### src/rtl/bbb_array_pkg.sv
// Shared types and default geometry for the BeagleBone microphone-array emulator and adapter.
package bbb_array_pkg;

    localparam int DEF_NUM_ROWS = 5;
    localparam int DEF_NUM_COLS = 8;
    localparam int DEF_CLK_DIV  = 16;

    typedef enum logic [1:0] {
        IDLE,
        RUN,
        STOP
    } state_t;

    typedef logic [DEF_NUM_COLS-1:0][DEF_NUM_ROWS-1:0] frame_t;

    // A full column scan must finish before the next pdm_clk edge.
    function automatic bit clk_div_ok(input int clk_div, input int num_cols);
        return clk_div >= num_cols + 2;
    endfunction

endpackage

### src/rtl/bbb_array_emulator_if.sv
// Bus between the array emulator (master) and whatever consumes its PDM stream (slave).
interface bbb_array_emulator_if #(
    parameter int NUM_ROWS  = 5,
    parameter int NUM_COLS  = 8,
    parameter int SEL_WIDTH = $clog2(NUM_COLS)
);
    logic                               enable;
    logic [NUM_COLS-1:0][NUM_ROWS-1:0]  mic_data_r;
    logic [NUM_COLS-1:0][NUM_ROWS-1:0]  mic_data_l;
    logic                               frame_stb;
    logic                               pdm_clk;
    logic                               pulse_lr;
    logic                               lr_phase;
    logic [NUM_ROWS-1:0]                pdm_out;
    logic [SEL_WIDTH-1:0]               sel_out;

    modport master (
        input  enable, mic_data_r, mic_data_l,
        output frame_stb, pdm_clk, pulse_lr, lr_phase, pdm_out, sel_out
    );

    modport slave (
        output enable, mic_data_r, mic_data_l,
        input  frame_stb, pdm_clk, pulse_lr, lr_phase, pdm_out, sel_out
    );
endinterface

### src/rtl/bbb_pdm_clkgen.sv
// PDM clock divider with run/stop sequencing; emits a strobe for every scan-starting edge.
module bbb_pdm_clkgen
    import bbb_array_pkg::*;
#(
    parameter int CLK_DIV = DEF_CLK_DIV
) (
    input  logic clk,
    input  logic reset_n,
    input  logic enable,
    output logic pdm_clk,
    output logic pulse_lr,
    output logic rise_stb,
    output logic scan_stb
);
    localparam int DIV_W = (CLK_DIV > 1) ? $clog2(CLK_DIV) : 1;

    state_t             state_reg, state_next;
    logic [DIV_W-1:0]   div_cnt_reg, div_cnt_next;
    logic               pdm_clk_reg, pdm_clk_next;
    logic               wrap;

    assign wrap     = (div_cnt_reg == DIV_W'(CLK_DIV - 1));
    assign pdm_clk  = pdm_clk_reg;
    assign pulse_lr = (state_reg != IDLE);

    always_ff @(posedge clk or negedge reset_n) begin
        if (!reset_n) begin
            state_reg   <= IDLE;
            div_cnt_reg <= '0;
            pdm_clk_reg <= 1'b0;
        end else begin
            state_reg   <= state_next;
            div_cnt_reg <= div_cnt_next;
            pdm_clk_reg <= pdm_clk_next;
        end
    end

    always_comb begin
        state_next   = state_reg;
        div_cnt_next = div_cnt_reg;
        pdm_clk_next = pdm_clk_reg;
        rise_stb     = 1'b0;
        scan_stb     = 1'b0;
        case (state_reg)
            IDLE: begin
                div_cnt_next = '0;
                pdm_clk_next = 1'b0;
                if (enable) state_next = RUN;
            end
            RUN: begin
                div_cnt_next = wrap ? '0 : div_cnt_reg + 1'b1;
                if (wrap) begin
                    pdm_clk_next = ~pdm_clk_reg;
                    scan_stb     = 1'b1;
                    rise_stb     = ~pdm_clk_reg;
                end
                if (!enable) state_next = STOP;
            end
            STOP: begin
                // Finish the half period; a high clock drops without starting a left scan.
                div_cnt_next = wrap ? '0 : div_cnt_reg + 1'b1;
                if (wrap) begin
                    pdm_clk_next = 1'b0;
                    state_next   = IDLE;
                end
            end
            default: state_next = IDLE;
        endcase
    end
endmodule

### src/rtl/bbb_array_emulator.sv
// Transmit-side model of the microphone-array shield: captures a frame per pdm_clk period
// and walks its columns onto the row lines after each pdm_clk edge.
module bbb_array_emulator
    import bbb_array_pkg::*;
#(
    parameter int NUM_ROWS  = DEF_NUM_ROWS,
    parameter int NUM_COLS  = DEF_NUM_COLS,
    parameter int SEL_WIDTH = $clog2(NUM_COLS),
    parameter int CLK_DIV   = DEF_CLK_DIV
) (
    input logic                  clk,
    input logic                  reset_n,
    bbb_array_emulator_if.master bus
);
    generate
        if (!clk_div_ok(CLK_DIV, NUM_COLS)) begin : g_bad_clk_div
            $error("CLK_DIV must be at least NUM_COLS+2");
        end
    endgenerate

    logic pdm_clk, pulse_lr, rise_stb, scan_stb;

    bbb_pdm_clkgen #(
        .CLK_DIV (CLK_DIV)
    ) u_clkgen (
        .clk      (clk),
        .reset_n  (reset_n),
        .enable   (bus.enable),
        .pdm_clk  (pdm_clk),
        .pulse_lr (pulse_lr),
        .rise_stb (rise_stb),
        .scan_stb (scan_stb)
    );

    logic [NUM_COLS-1:0][NUM_ROWS-1:0] shadow_r_reg, shadow_l_reg;
    logic [SEL_WIDTH:0]                scan_cnt_reg;
    logic [SEL_WIDTH-1:0]              sel_reg, scan_idx;
    logic [NUM_ROWS-1:0]               pdm_out_reg;
    logic                              lr_phase_reg;

    assign scan_idx = SEL_WIDTH'(scan_cnt_reg - 1'b1);

    always_ff @(posedge clk or negedge reset_n) begin
        if (!reset_n) begin
            shadow_r_reg <= '0;
            shadow_l_reg <= '0;
            scan_cnt_reg <= '0;
            sel_reg      <= '0;
            pdm_out_reg  <= '0;
            lr_phase_reg <= 1'b0;
        end else begin
            // Both halves are latched at the rise so the left scan is immune to input changes.
            if (rise_stb) begin
                shadow_r_reg <= bus.mic_data_r;
                shadow_l_reg <= bus.mic_data_l;
            end
            if (scan_stb) begin
                scan_cnt_reg <= (SEL_WIDTH+1)'(NUM_COLS);
                lr_phase_reg <= ~pdm_clk;
            end else if (scan_cnt_reg != '0) begin
                pdm_out_reg  <= lr_phase_reg ? shadow_r_reg[scan_idx] : shadow_l_reg[scan_idx];
                sel_reg      <= scan_idx;
                scan_cnt_reg <= scan_cnt_reg - 1'b1;
            end else if (!pulse_lr) begin
                pdm_out_reg  <= '0;
                sel_reg      <= '0;
                lr_phase_reg <= 1'b0;
            end
        end
    end

    assign bus.frame_stb = rise_stb;
    assign bus.pdm_clk   = pdm_clk;
    assign bus.pulse_lr  = pulse_lr;
    assign bus.lr_phase  = lr_phase_reg;
    assign bus.pdm_out   = pdm_out_reg;
    assign bus.sel_out   = sel_reg;
endmodule

### src/flat_wrapper.sv
// flat-port wrapper written by rule: the top's interface ports become plain ports
module bbb_array_emulator_flat import bbb_array_pkg::*;
#(
    parameter int NUM_ROWS  = DEF_NUM_ROWS,
    parameter int NUM_COLS  = DEF_NUM_COLS,
    parameter int SEL_WIDTH = $clog2(NUM_COLS),
    parameter int CLK_DIV   = DEF_CLK_DIV
)
  (clk, reset_n, bus_enable, bus_mic_data_r, bus_mic_data_l, bus_frame_stb, bus_pdm_clk, bus_pulse_lr, bus_lr_phase, bus_pdm_out, bus_sel_out);
  bbb_array_emulator_if #(.NUM_ROWS(NUM_ROWS), .NUM_COLS(NUM_COLS), .SEL_WIDTH(SEL_WIDTH)) bus_i ();
  input logic clk;
  input logic reset_n;
  input wire logic [$bits(bus_i.enable)-1:0] bus_enable;
  input wire logic [$bits(bus_i.mic_data_r)-1:0] bus_mic_data_r;
  input wire logic [$bits(bus_i.mic_data_l)-1:0] bus_mic_data_l;
  output wire logic [$bits(bus_i.frame_stb)-1:0] bus_frame_stb;
  output wire logic [$bits(bus_i.pdm_clk)-1:0] bus_pdm_clk;
  output wire logic [$bits(bus_i.pulse_lr)-1:0] bus_pulse_lr;
  output wire logic [$bits(bus_i.lr_phase)-1:0] bus_lr_phase;
  output wire logic [$bits(bus_i.pdm_out)-1:0] bus_pdm_out;
  output wire logic [$bits(bus_i.sel_out)-1:0] bus_sel_out;
  assign bus_i.enable = bus_enable;
  assign bus_i.mic_data_r = bus_mic_data_r;
  assign bus_i.mic_data_l = bus_mic_data_l;
  assign bus_frame_stb = bus_i.frame_stb;
  assign bus_pdm_clk = bus_i.pdm_clk;
  assign bus_pulse_lr = bus_i.pulse_lr;
  assign bus_lr_phase = bus_i.lr_phase;
  assign bus_pdm_out = bus_i.pdm_out;
  assign bus_sel_out = bus_i.sel_out;
  bbb_array_emulator #(.NUM_ROWS(NUM_ROWS), .NUM_COLS(NUM_COLS), .SEL_WIDTH(SEL_WIDTH), .CLK_DIV(CLK_DIV)) u_core (.clk(clk), .reset_n(reset_n), .bus(bus_i));
endmodule
### config.mk
export PLATFORM = asap7
export DESIGN_NAME = bbb_array_emulator_flat
export DESIGN_NICKNAME = d
export VERILOG_FILES = /design/src/rtl/bbb_array_pkg.sv /design/src/rtl/bbb_array_emulator_if.sv /design/src/rtl/bbb_pdm_clkgen.sv /design/src/rtl/bbb_array_emulator.sv /design/src/flat_wrapper.sv
export SDC_FILE = /design/constraint.sdc
export NUM_CORES = 1
export LEC_CHECK = 0
export BUFFER_PORTS_ARGS = -buffer_cell BUFx2_ASAP7_75t_R
export CAP_MARGIN = 10
export CORE_UTILIZATION = 30
export CORNER = TC
export DETAILED_ROUTE_END_ITERATION = 10
export GPL_TIMING_DRIVEN = 0
export HOLD_SLACK_MARGIN = 5.0
export PLACE_DENSITY = 0.56
export SETUP_SLACK_MARGIN = 15.0
export SYNTH_ARGS = -nofsm -noshare
export SYNTH_HDL_FRONTEND = slang
export SYNTH_SLANG_ARGS = --single-unit
### constraint.sdc
# times in ps, capacitances in fF
create_clock -name clk -period 360 [get_ports clk]
set_input_delay 36 -clock clk [delete_from_list [all_inputs] [get_ports clk]]
set_output_delay 36 -clock clk [all_outputs]
set_load 1 [all_outputs]
==> results of run 1 <==
kinds of logic after synthesis:
| family | count (synthesis) |
|---|---|
| flops | 100 |
| compound gates | 152 |
| buf+inv | 60 |
| simple gates | 164 |
| xor+xnor | 3 |
| other cells | 1 |
layout make-up:
type / instances / area [µm²]
Tap cell: 114 / 3.324
Multi-Input combinational cell: 319 / 30.63
Buffer: 32 / 2.799
Tie cell: 100 / 4.374
Clock inverter: 4 / 0.3645
Fill cell: 1240 / 136.5
Sequential cell: 100 / 37.91
Clock buffer: 12 / 1.473
Timing Repair Buffer: 263 / 19.96
Inverter: 27 / 1.225
routing by layer:
metal / up-vias / wire length [µm] / GRT usage (%)
M7: - / 0 / 0
M6: 0 / 0 / 0
M5: 0 / 63 / 2.178
M4: 64 / 169 / 2.040
M3: 365 / 920 / 15.36
M2: 3365 / 744 / 17.77
M1: 2273 / - / -
report_power, final:
part           leakage [nW]  switching, W  internal, W
clock network          2.29      0.000115    0.0000812
registers              14.4     0.0000134     0.000233
logic                  59.8      0.000236     0.000255
total                  76.5      0.000364     0.000569
worst max-delay path: stages (launching register included):
cell	delay, ps
DFFASRHQNx1	68
OR4x2	56
NOR3x1	19
NAND2x1	18
INVx3	16
BUFx12f	23
BUFx3	22
Yosys cell counts, drive strengths merged:
master     instances
NAND2             11
AND3              19
OA211              9
AOI22              3
AOI211             3
BUF               33
OA33               1
NOR3               1
AND4               8
AO32               1
OR4                2
AOI221             5
DFFASRHQN        100
OR3                6
NOR2              78
OA21               2
INV               27
AO221              8
XNOR2              3
AND5               1
AOI21              4
AO21             114
OR2                2
AND2              36
OAI21              2
TIEHI              1
worst min-delay path by stage:
stage                                   start                        endpoint  slack [ps]  cells after the start
2_1_floorplan                         reset_n             u_core.bus.lr_phase          15                      0
3_3_place_gp   u_core.u_clkgen.div_cnt_reg[3]  u_core.u_clkgen.div_cnt_reg[3]          58                      1
3_5_place_dp                          reset_n         u_core.shadow_r_reg[16]          45                      1
4_1_cts                    bus_mic_data_r[20]         u_core.shadow_r_reg[20]          11                      4
5_1_grt                    bus_mic_data_r[20]         u_core.shadow_r_reg[20]           9                      4
6_report                   bus_mic_data_r[20]         u_core.shadow_r_reg[20]          14                      4
metrics by stage:
| stage | hold slack (ps) | instance area (µm²) | util, % | setup WS [ps] |
|---|---|---|---|---|
| finish | 13.53 | 102.1 | 42.79 | 25.05 |
| floorplan | 14.84 | 76.79 | - | 65.64 |
| detailed placement | 45.04 | 87.74 | 36.79 | 26.25 |
| global route | 9.435 | 102.1 | 42.79 | 12.07 |
| global placement | 57.97 | 86.97 | 36.46 | 27.66 |
| CTS | 11.29 | 101.5 | 42.55 | 19.41 |
cell usage in the layout (no fill, tap or decap), types with 9 or more instances in the layout:
cell	netlist	routed
AND2x2	34	34
AND3x1	19	19
AO21x1	114	114
BUFx2	25	274
BUFx3	3	13
BUFx4	1	10
DFFASRHQNx1	100	100
INVx1	26	25
NAND2x1	11	11
NOR2x1	78	78
OA211x2	9	9
TIEHIx1	1	100
repair_timing:
item / 4_1_cts / 5_1_grt
setup buffers: 4 / 6
hold buffers: 157 / 0
gates resized for setup: 5 / 2
setup endpoints to repair: 1 / 1
hold endpoints to repair: 98 / 0
pin swaps: 0 / 3
==> results by group, run 1 <==
Outcome
  – Status: finished, final reports clean

Power
  – Power Density: 9138 nW/µm²
  – Tot Pwr: 0.0009326 W
  – Worst vdd ir: 0.004087 V
  – Leakage power: 76.53 nW

Placed design
  – RePlAce Congestion: 0.5564
  – Input/output buffers: 94
  – Placed insts: 789
  – DPL Wire Length: 1.383 mm

GRT
  – Largest net degree at the start of global routing: 47
  – Vias in the first global route: 5909
  – All-Layer GR Usage: 7.631%
  – Remaining Overflow, GRT: 0
  – First-pass GRT wire length: 2.957 mm

Setup path
  – Critical Path Sink: bus_frame_stb
  – WP data arrival: 299 ps
  – Reg2Reg Setup Slack: 44 ps
  – Crit. Startpoint: u_core.u_clkgen.div_cnt_reg[1]
  – CP startpoint kind: flip-flop
  – R2R Path Start: u_core.scan_cnt_reg[1]
  – Worst R2R End: u_core.bus.pdm_out[2]
  – CP Max Fanout: 19
  – Critical path type: flip-flop to primary output
  – CP Capture Type: primary output
  – Worst R2R Path Depth: 7
  – CP required: 324 ps

Floorplanning
  – Die X: 17.54 µm
  – Initial Util: 30.38%
  – Core area: 238.5 µm²
  – I/O pins: 95
  – Row Count: 57
  – Die footprint: 307.7 µm²
  – Die height: 17.54 µm

Route
  – Drt drc: 0
  – Final wirelength: 1.899 mm
  – Post-DR vias/cell: 6.248
  – First-pass iteration count of the detailed router: 5
  – ANT nets after route: 0
  – Via count: 6067
  – Starting DRT DRC Count: 104
  – Drt wl/cell: 1.956 µm

Synth
  – Adder-Cell Fraction of Synth Area: 0%
  – Xor and xnor fraction of the mapped netlist area: 0.6640%
  – Largest cells by area after synthesis: DFFASRHQNx1 52%, AO21x1 14%, NOR2x1 9.4%, AND2x2 4.1%, BUFx2 2.5%
  – Flops & latches, synth: 100
  – Mapped Area: 72.46 µm²
  – Synth top area share: 52.31%
  – Synth Instances: 480
  – Seq/Total Area, Yosys: 52.31%
  – Yosys warning count: 1
  – Synth Area per Inst: 0.1510 µm²
  – Synth cell types: 36
  – Post-synthesis compound-gate area fraction: 21.21%
  – Dominant cell type by area after synthesis: DFFASRHQNx1
  – Main combinational cell family by area after synthesis: compound AO/OA/AOI/OAI gates
  – Simple-gate share of the synthesized area: 20.40%

Clocking
  – CTS HTree Levels: 3
  – Sink Count: 100
  – CTS tree: built
  – Max clock buf depth: 2
  – CTS Buf Count: 9
  – CTS root buf: BUFx4
  – CTS clk-pin slew, worst paths: 30 ps
  – Skew-Pair Late Insertion Delay: 68 ps

Timing
  – Count of final setup violators: 0
  – Relative slew margins: 73.52%
  – RSZ-0062 raised after global routing: no
  – Hold Violations, Final: 0
  – Maximum clock frequency: 2985 MHz
  – Setup Skew: 5.597 ps
  – Period utilization: 93.04%
  – Setup tns final: 0 ps
  – Worst-Margin Slew: 84.72 ps
  – Slew Limit Fails: 0
  – Minimum clock period after layout: 335.0 ps

Cells and area
  – Area growth syn-to-layout: 40.84%
  – Fin nets: 935
  – Post-Layout Cell Count: 971
  – N_diodes: 0
  – Share of cells above drive strength 1: 43.29%

Hold path
  – Hold WC Path Type: primary input to flip-flop

Job
  – Max Cap Viol: 0
No activity file was read; power rests on OpenSTA's default activity.
==> run 2, diff against run 1 <==
--- a/config.mk
+++ b/config.mk
@@ -5,6 +5,7 @@
 export SDC_FILE = /design/constraint.sdc
 export NUM_CORES = 1
 export LEC_CHECK = 0
+export ABC_AREA = 1
 export BUFFER_PORTS_ARGS = -buffer_cell BUFx2_ASAP7_75t_R
 export CAP_MARGIN = 10
 export CORE_UTILIZATION = 30
@@ -12,7 +13,8 @@
 export DETAILED_ROUTE_END_ITERATION = 10
 export GPL_TIMING_DRIVEN = 0
 export HOLD_SLACK_MARGIN = 5.0
-export PLACE_DENSITY = 0.56
+export PLACE_DENSITY = 0.55
+export RECOVER_POWER = 100
 export SETUP_SLACK_MARGIN = 15.0
 export SYNTH_ARGS = -nofsm -noshare
 export SYNTH_HDL_FRONTEND = slang
==> results by group, run 2 <==
Placed design
  – DPL Wire Length: 1.384 mm
  – RePlAce Congestion: 0.5746
  – Input/output buffers: 94
  – DP Area: 94.49 µm²

Floorplanning
  – Die height: 18.24 µm
  – Die footprint: 332.6 µm²
  – Core area: 258.1 µm²
  – I/O pins: 95
  – Initial Util: 30.65%
  – Die X: 18.24 µm
  – Row Count: 59

GRT
  – Remaining Overflow, GRT: 0
  – Vias in the first global route: 5946
  – Largest net degree at the start of global routing: 40
  – All-Layer GR Usage: 7.117%
  – First-pass GRT wire length: 2.930 mm

Cells and area
  – Most frequent cells in the layout: 284 x BUFx2, 100 x DFFASRHQNx1, 100 x TIEHIx1
  – Area growth syn-to-layout: 36.22%
  – Final Cell Area: 107.7 µm²
  – N_diodes: 0
  – Share of cells above drive strength 1: 35.24%
  – Finished Core Util: 41.75%
  – Fin nets: 1021
  – Commonest non-fill, non-tap cell in the layout: BUFx2
  – Fillers: 1454

Hold path
  – Hold WC Path Type: primary input to flip-flop

Route
  – Via count: 5996
  – Starting DRT DRC Count: 92
  – DR WL M3: 913 µm
  – First-pass iteration count of the detailed router: 2
  – Drt drc: 0
  – Drt wl/cell: 1.771 µm
  – Post-DR vias/cell: 5.657
  – ANT nets after route: 0
  – WL M4: 111 µm
  – WL M2: 794 µm
  – Final wirelength: 1.877 mm

Clocking
  – Skew-Pair Late Insertion Delay: 67 ps
  – Sink Count: 100
  – CTS root buf: BUFx4
  – CTS clk-pin slew, worst paths: 27 ps
  – CTS tree: built
  – CTS Buf Count: 9
  – CTS HTree Levels: 3
  – Max clock buf depth: 2

Synth
  – Synth top area share: 47.93%
  – Main combinational cell family by area after synthesis: simple AND/OR/NAND/NOR gates
  – Most used DFF post-synth: DFFASRHQNx1
  – Synth Instances: 560
  – Largest cells by area after synthesis: DFFASRHQNx1 48%, NOR2x1 11%, AO21x1 9.6%, NAND2x1 6.5%, NAND3x1 6.1%
  – Seq/Total Area, Yosys: 47.93%
  – Post-synthesis compound-gate area fraction: 16.18%
  – Yosys warning count: 1
  – Xor and xnor fraction of the mapped netlist area: 0.2028%
  – Mapped Area: 79.10 µm²
  – Fraction of synthesis flops using an asynchronous set or reset pin: 100.0%
  – Simple-gate share of the synthesized area: 27.71%
  – Most common library cells after synthesis: 100 x DFFASRHQNx1, 96 x NOR2x1, 87 x AO21x1
  – Synth Area per Inst: 0.1412 µm²
  – Top-count cell post-synth: DFFASRHQNx1
  – Dominant cell type by area after synthesis: DFFASRHQNx1
  – Synth cell types: 28
  – Adder-Cell Fraction of Synth Area: 0%
  – Flops & latches, synth: 100

Timing
  – Slew Limit Fails: 0
  – Hold WS: 9.334 ps
  – Setup Skew: 4.505 ps
  – Maximum clock frequency: 2980 MHz
  – Relative slew margins: 42.08%
  – Minimum clock period after layout: 335.6 ps
  – Count of final setup violators: 0
  – Period utilization: 93.22%
  – Setup tns final: 0 ps
  – Hold Violations, Final: 0
  – Worst-Margin Slew: 185.3 ps
  – RSZ-0062 raised after global routing: no

Job
  – Max Cap Viol: 0

Power
  – Sw frac: 45.28%
  – Power Density: 7162 nW/µm²
  – Sequential power share: 29.8%
  – Tot Pwr: 0.0007717 W
  – Net Sw Power: 0.0003494 W
  – Int Power: 0.0004222 W
  – Logic pwr share: 44.8%
  – Worst vdd ir: 0.004315 V
  – Clk pwr share: 25.4%
  – Leakage power: 81.59 nW

Setup path
  – CP required: 324 ps
  – CP startpoint kind: flip-flop
  – Critical path type: flip-flop to primary output
  – CP Max Fanout: 10
  – WP data arrival: 300 ps
  – CP Capture Type: primary output

Outcome
  – Status: finished, final reports clean
[run 2: routing by layer]
metal | vias up | track usage [%] | part of all wire [%]
M5 | 0 | 1.687 | 3.1
M1 | 2413 | - | -
M3 | 206 | 14.49 | 49
M2 | 3322 | 16.47 | 42
M6 | 0 | 0 | 0
M4 | 55 | 2.157 | 5.9
M7 | - | 0 | 0
[run 2: worst paths after layout]
kind                       depth (start not counted)  slack, ps                      startpoint                            to
min                                                4          9                      bus_enable  u_core.u_clkgen.state_reg[1]
max in group asynchronous                          5        166                         reset_n       u_core.shadow_r_reg[10]
min reg2reg                                        1         58          u_core.scan_cnt_reg[3]        u_core.scan_cnt_reg[3]
max reg2reg                                        8         35          u_core.scan_cnt_reg[0]         u_core.bus.pdm_out[3]
max                                                6         24  u_core.u_clkgen.div_cnt_reg[0]                 bus_frame_stb
min in group asynchronous                          4         31                         reset_n         u_core.bus.sel_out[0]
[run 2: metrics by stage]
| stage | setup slack (ps) | instances |
|---|---|---|
| after detailed placement | 44.93 | 873 |
| after floorplan | 87.98 | 659 |
| after CTS | 21.21 | 1056 |
| after global placement | 45.09 | 871 |
| final | 24.40 | 1060 |
| after global routing | 9.896 | 1060 |
[run 2: area by class of cell]
cell class	instances	area, µm²	area share, %
multi-input cells	347	34.51	32.03
repair buffers	268	19.58	18.17
tie cells	100	4.374	4.060
inverters	84	3.762	3.491
well taps	118	3.441	3.194
plain buffers	28	2.347	2.179
flip-flops and latches	100	37.91	35.18
clock buffers	15	1.823	1.691
[run 2: repair_timing]
item / CTS / global route
cloned: 0 / 0
setup endpoints to repair: 1 / 1
hold buffers: 165 / 0
setup buffers: 3 / 4
resized for setup: 0 / 0
pin swaps: 2 / 2
endpoints found under the hold margin: 110 / 0
[run 2: cells by family after synthesis]
| family | Yosys count |
|---|---|
| flops | 100 |
| buf+inv | 112 |
| xor+xnor | 1 |
| simple gates | 215 |
| compound gates | 131 |
| other cells | 1 |
[run 2: critical path: stages (launching register included)]
cell,delay (ps)
DFFASRHQNx1,78
NOR2x2,25
NAND3x2,21
NOR2x1,24
BUFx6f,30
BUFx4f,28
BUFx2,23
[run 2: power by group through the flow]
stage / clock network (W) / registers [W] / logic (W)
CTS: 0.000200 / 0.000232 / 0.000356
finish: 0.000196 / 0.000230 / 0.000346
floorplan: 0 / 0.000239 / 0.000247
detailed placement: 0 / 0.000240 / 0.000322
global placement: 0 / 0.000240 / 0.000318
global route: 0.000209 / 0.000230 / 0.000363
==> run 3, diff against run 2 <==
--- a/config.mk
+++ b/config.mk
@@ -8,12 +8,12 @@
 export ABC_AREA = 1
 export BUFFER_PORTS_ARGS = -buffer_cell BUFx2_ASAP7_75t_R
 export CAP_MARGIN = 10
-export CORE_UTILIZATION = 30
+export CORE_UTILIZATION = 58
 export CORNER = TC
 export DETAILED_ROUTE_END_ITERATION = 10
 export GPL_TIMING_DRIVEN = 0
 export HOLD_SLACK_MARGIN = 5.0
-export PLACE_DENSITY = 0.55
+export PLACE_DENSITY = 0.88
 export RECOVER_POWER = 100
 export SETUP_SLACK_MARGIN = 15.0
 export SYNTH_ARGS = -nofsm -noshare
==> results by group, run 3 (synthesis results as in run 2) <==
Power
  – Int Power: 0.0004036 W
  – Leakage power: 80.90 nW
  – Sw frac: 46.47%
  – Sequential power share: 30.6%
  – Power Density: 7094 nW/µm²
  – Clk pwr share: 23.6%
  – Logic pwr share: 45.8%
  – Tot Pwr: 0.0007542 W
  – Net Sw Power: 0.0003505 W
  – Worst vdd ir: 0.003325 V

Setup path
  – Critical Path Stages: 6
  – Critical Path, Cell by Cell: NOR2x1 -> NAND3x2 -> NOR2x1 -> BUFx6f -> BUFx4f -> BUFx2
  – Critical path type: flip-flop to primary output
  – WP data arrival: 302 ps
  – WP buf/inv: 3
  – Most frequent CP cell: NOR2x1
  – Slowest Stage Delay on Critical Path: 75 ps
  – CP Capture Type: primary output
  – Worst R2R Path Depth: 8
  – CP delay by family, top: buffers and inverters
  – Slowest CP cell: DFFASRHQNx1
  – CP required: 324 ps
  – CP Max Fanout: 10
  – Reg2Reg Setup Slack: 30 ps
  – CP startpoint kind: flip-flop

Route
  – Final wirelength: 1.906 mm
  – WL M4: 266 µm
  – Starting DRT DRC Count: 115
  – Drt drc: 0
  – Post-DR vias/cell: 6.279
  – Via count: 6423
  – WL M2: 550 µm
  – ANT nets after route: 0
  – Drt wl/cell: 1.863 µm
  – DR WL M3: 1.014 mm
  – First-pass iteration count of the detailed router: 4

Hold path
  – Hold WC Path Type: primary input to flip-flop
  – Hold depth: 4

Cells and area
  – Area growth syn-to-layout: 34.41%
  – Share of cells above drive strength 1: 35.04%
  – Commonest non-fill, non-tap cell in the layout: BUFx2
  – Finished Core Util: 80.75%
  – Fillers: 558
  – Most frequent cells in the layout: 283 x BUFx2, 100 x DFFASRHQNx1, 100 x TIEHIx1
  – Fin nets: 1019
  – N_diodes: 0

Job
  – Max Cap Viol: 0

Placed design
  – DPL Wire Length: 1.257 mm
  – RePlAce Congestion: 0.5963
  – Input/output buffers: 94
  – Worst slack, placed: 51.60 ps

Timing
  – Setup tns final: 0 ps
  – Period utilization: 93.88%
  – Relative slew margins: 34.71%
  – Worst-Margin Slew: 208.9 ps
  – Hold Violations, Final: 0
  – Slew Limit Fails: 0
  – Minimum clock period after layout: 338.0 ps
  – Count of final setup violators: 0
  – Setup Skew: 4.444 ps
  – RSZ-0062 raised after global routing: no
  – Maximum clock frequency: 2959 MHz
  – Final worst setup slack: 22.03 ps

GRT
  – All-Layer GR Usage: 13.15%
  – First-pass GRT wire length: 3.055 mm
  – Remaining Overflow, GRT: 0
  – Vias in the first global route: 6487
  – Largest net degree at the start of global routing: 45

Floorplanning
  – Die footprint: 187.1 µm²
  – Core area: 131.7 µm²
  – Die height: 13.68 µm
  – I/O pins: 95
  – Initial Util: 60.08%
  – Row Count: 42
  – Die X: 13.68 µm

Clocking
  – CTS root buf: BUFx4
  – Post-CTS sizing: 0
  – Max clock buf depth: 2
  – CTS tree: built
  – CTS clk-pin slew, worst paths: 26 ps
  – Sink Count: 100
  – Skew-Pair Late Insertion Delay: 67 ps
  – CTS Buf Count: 9
  – CTS HTree Levels: 3

Outcome
  – Status: finished, final reports clean
run 3: cell count changes in the layout (fill, tap and decap cells not counted), sizes merged:
cell,previous run,this run
BUF,311,307
INV,84,85
run 3: worst min-delay path, cell delays in order:
cell	delay, ps
BUFx2	13
BUFx2	17
INVx1	6
AO21x1	20
run 3: area by class of cell:
class / count / area [µm²] / share of cell area, %
clock inverter: 1 / 0.07290 / 0.06857
inverter: 84 / 3.762 / 3.538
timing repair buffer: 266 / 19.42 / 18.27
sequential: 100 / 37.91 / 35.66
clock buffer: 13 / 1.473 / 1.385
buffer: 28 / 2.347 / 2.208
multi-input combinational: 347 / 34.51 / 32.46
tie: 100 / 4.374 / 4.114
tap: 84 / 2.449 / 2.304
run 3: worst paths after layout:
path / endpoint / from
max: bus_frame_stb / u_core.u_clkgen.state_reg[0]
min: u_core.u_clkgen.state_reg[1] / bus_enable
max reg2reg: u_core.bus.pdm_out[1] / u_core.scan_cnt_reg[0]
min reg2reg: u_core.scan_cnt_reg[3] / u_core.scan_cnt_reg[3]
max in group asynchronous: u_core.shadow_l_reg[37] / reset_n
min in group asynchronous: u_core.shadow_r_reg[38] / reset_n
run 3: what timing repair did:
action                     in CTS  in global routing
hold endpoints to repair      105                  0
setup buffers                   2                  3
hold buffers                  165                  0
pin swaps                       2                  0
setup endpoints to repair       1                  1
run 3: metrics by stage:
stage / instance area [µm²] / hold WS, ps / std cells
after floorplan: 83.43 / 14.84 / 659
after global placement: 92.73 / 60.11 / 837
after detailed placement: 93.50 / 47.85 / 839
after CTS: 107.3 / 7.675 / 1020
after global routing: 106.3 / 6.646 / 1023
final: 106.3 / 8.585 / 1023
run 3: metal layers:
layer | vias up | global-route usage (%) | part of all wire [%]
M7 | - | 0 | 0
M6 | 0 | 0 | 0
M5 | 0 | 3.456 | 3.9
M4 | 82 | 4.374 | 14
M3 | 563 | 29.08 | 53
M2 | 3370 | 27.24 | 29
M1 | 2408 | - | -
run 3: power by group through the flow:
stage | Combinational [W] | Clock [W] | Sequential [W]
6_report | 0.000345 | 0.000178 | 0.000231
3_5_place_dp | 0.000313 | 0 | 0.000241
2_1_floorplan | 0.000247 | 0 | 0.000239
4_1_cts | 0.000344 | 0.000177 | 0.000234
3_3_place_gp | 0.000308 | 0 | 0.000240
5_1_grt | 0.000357 | 0.000185 | 0.000232
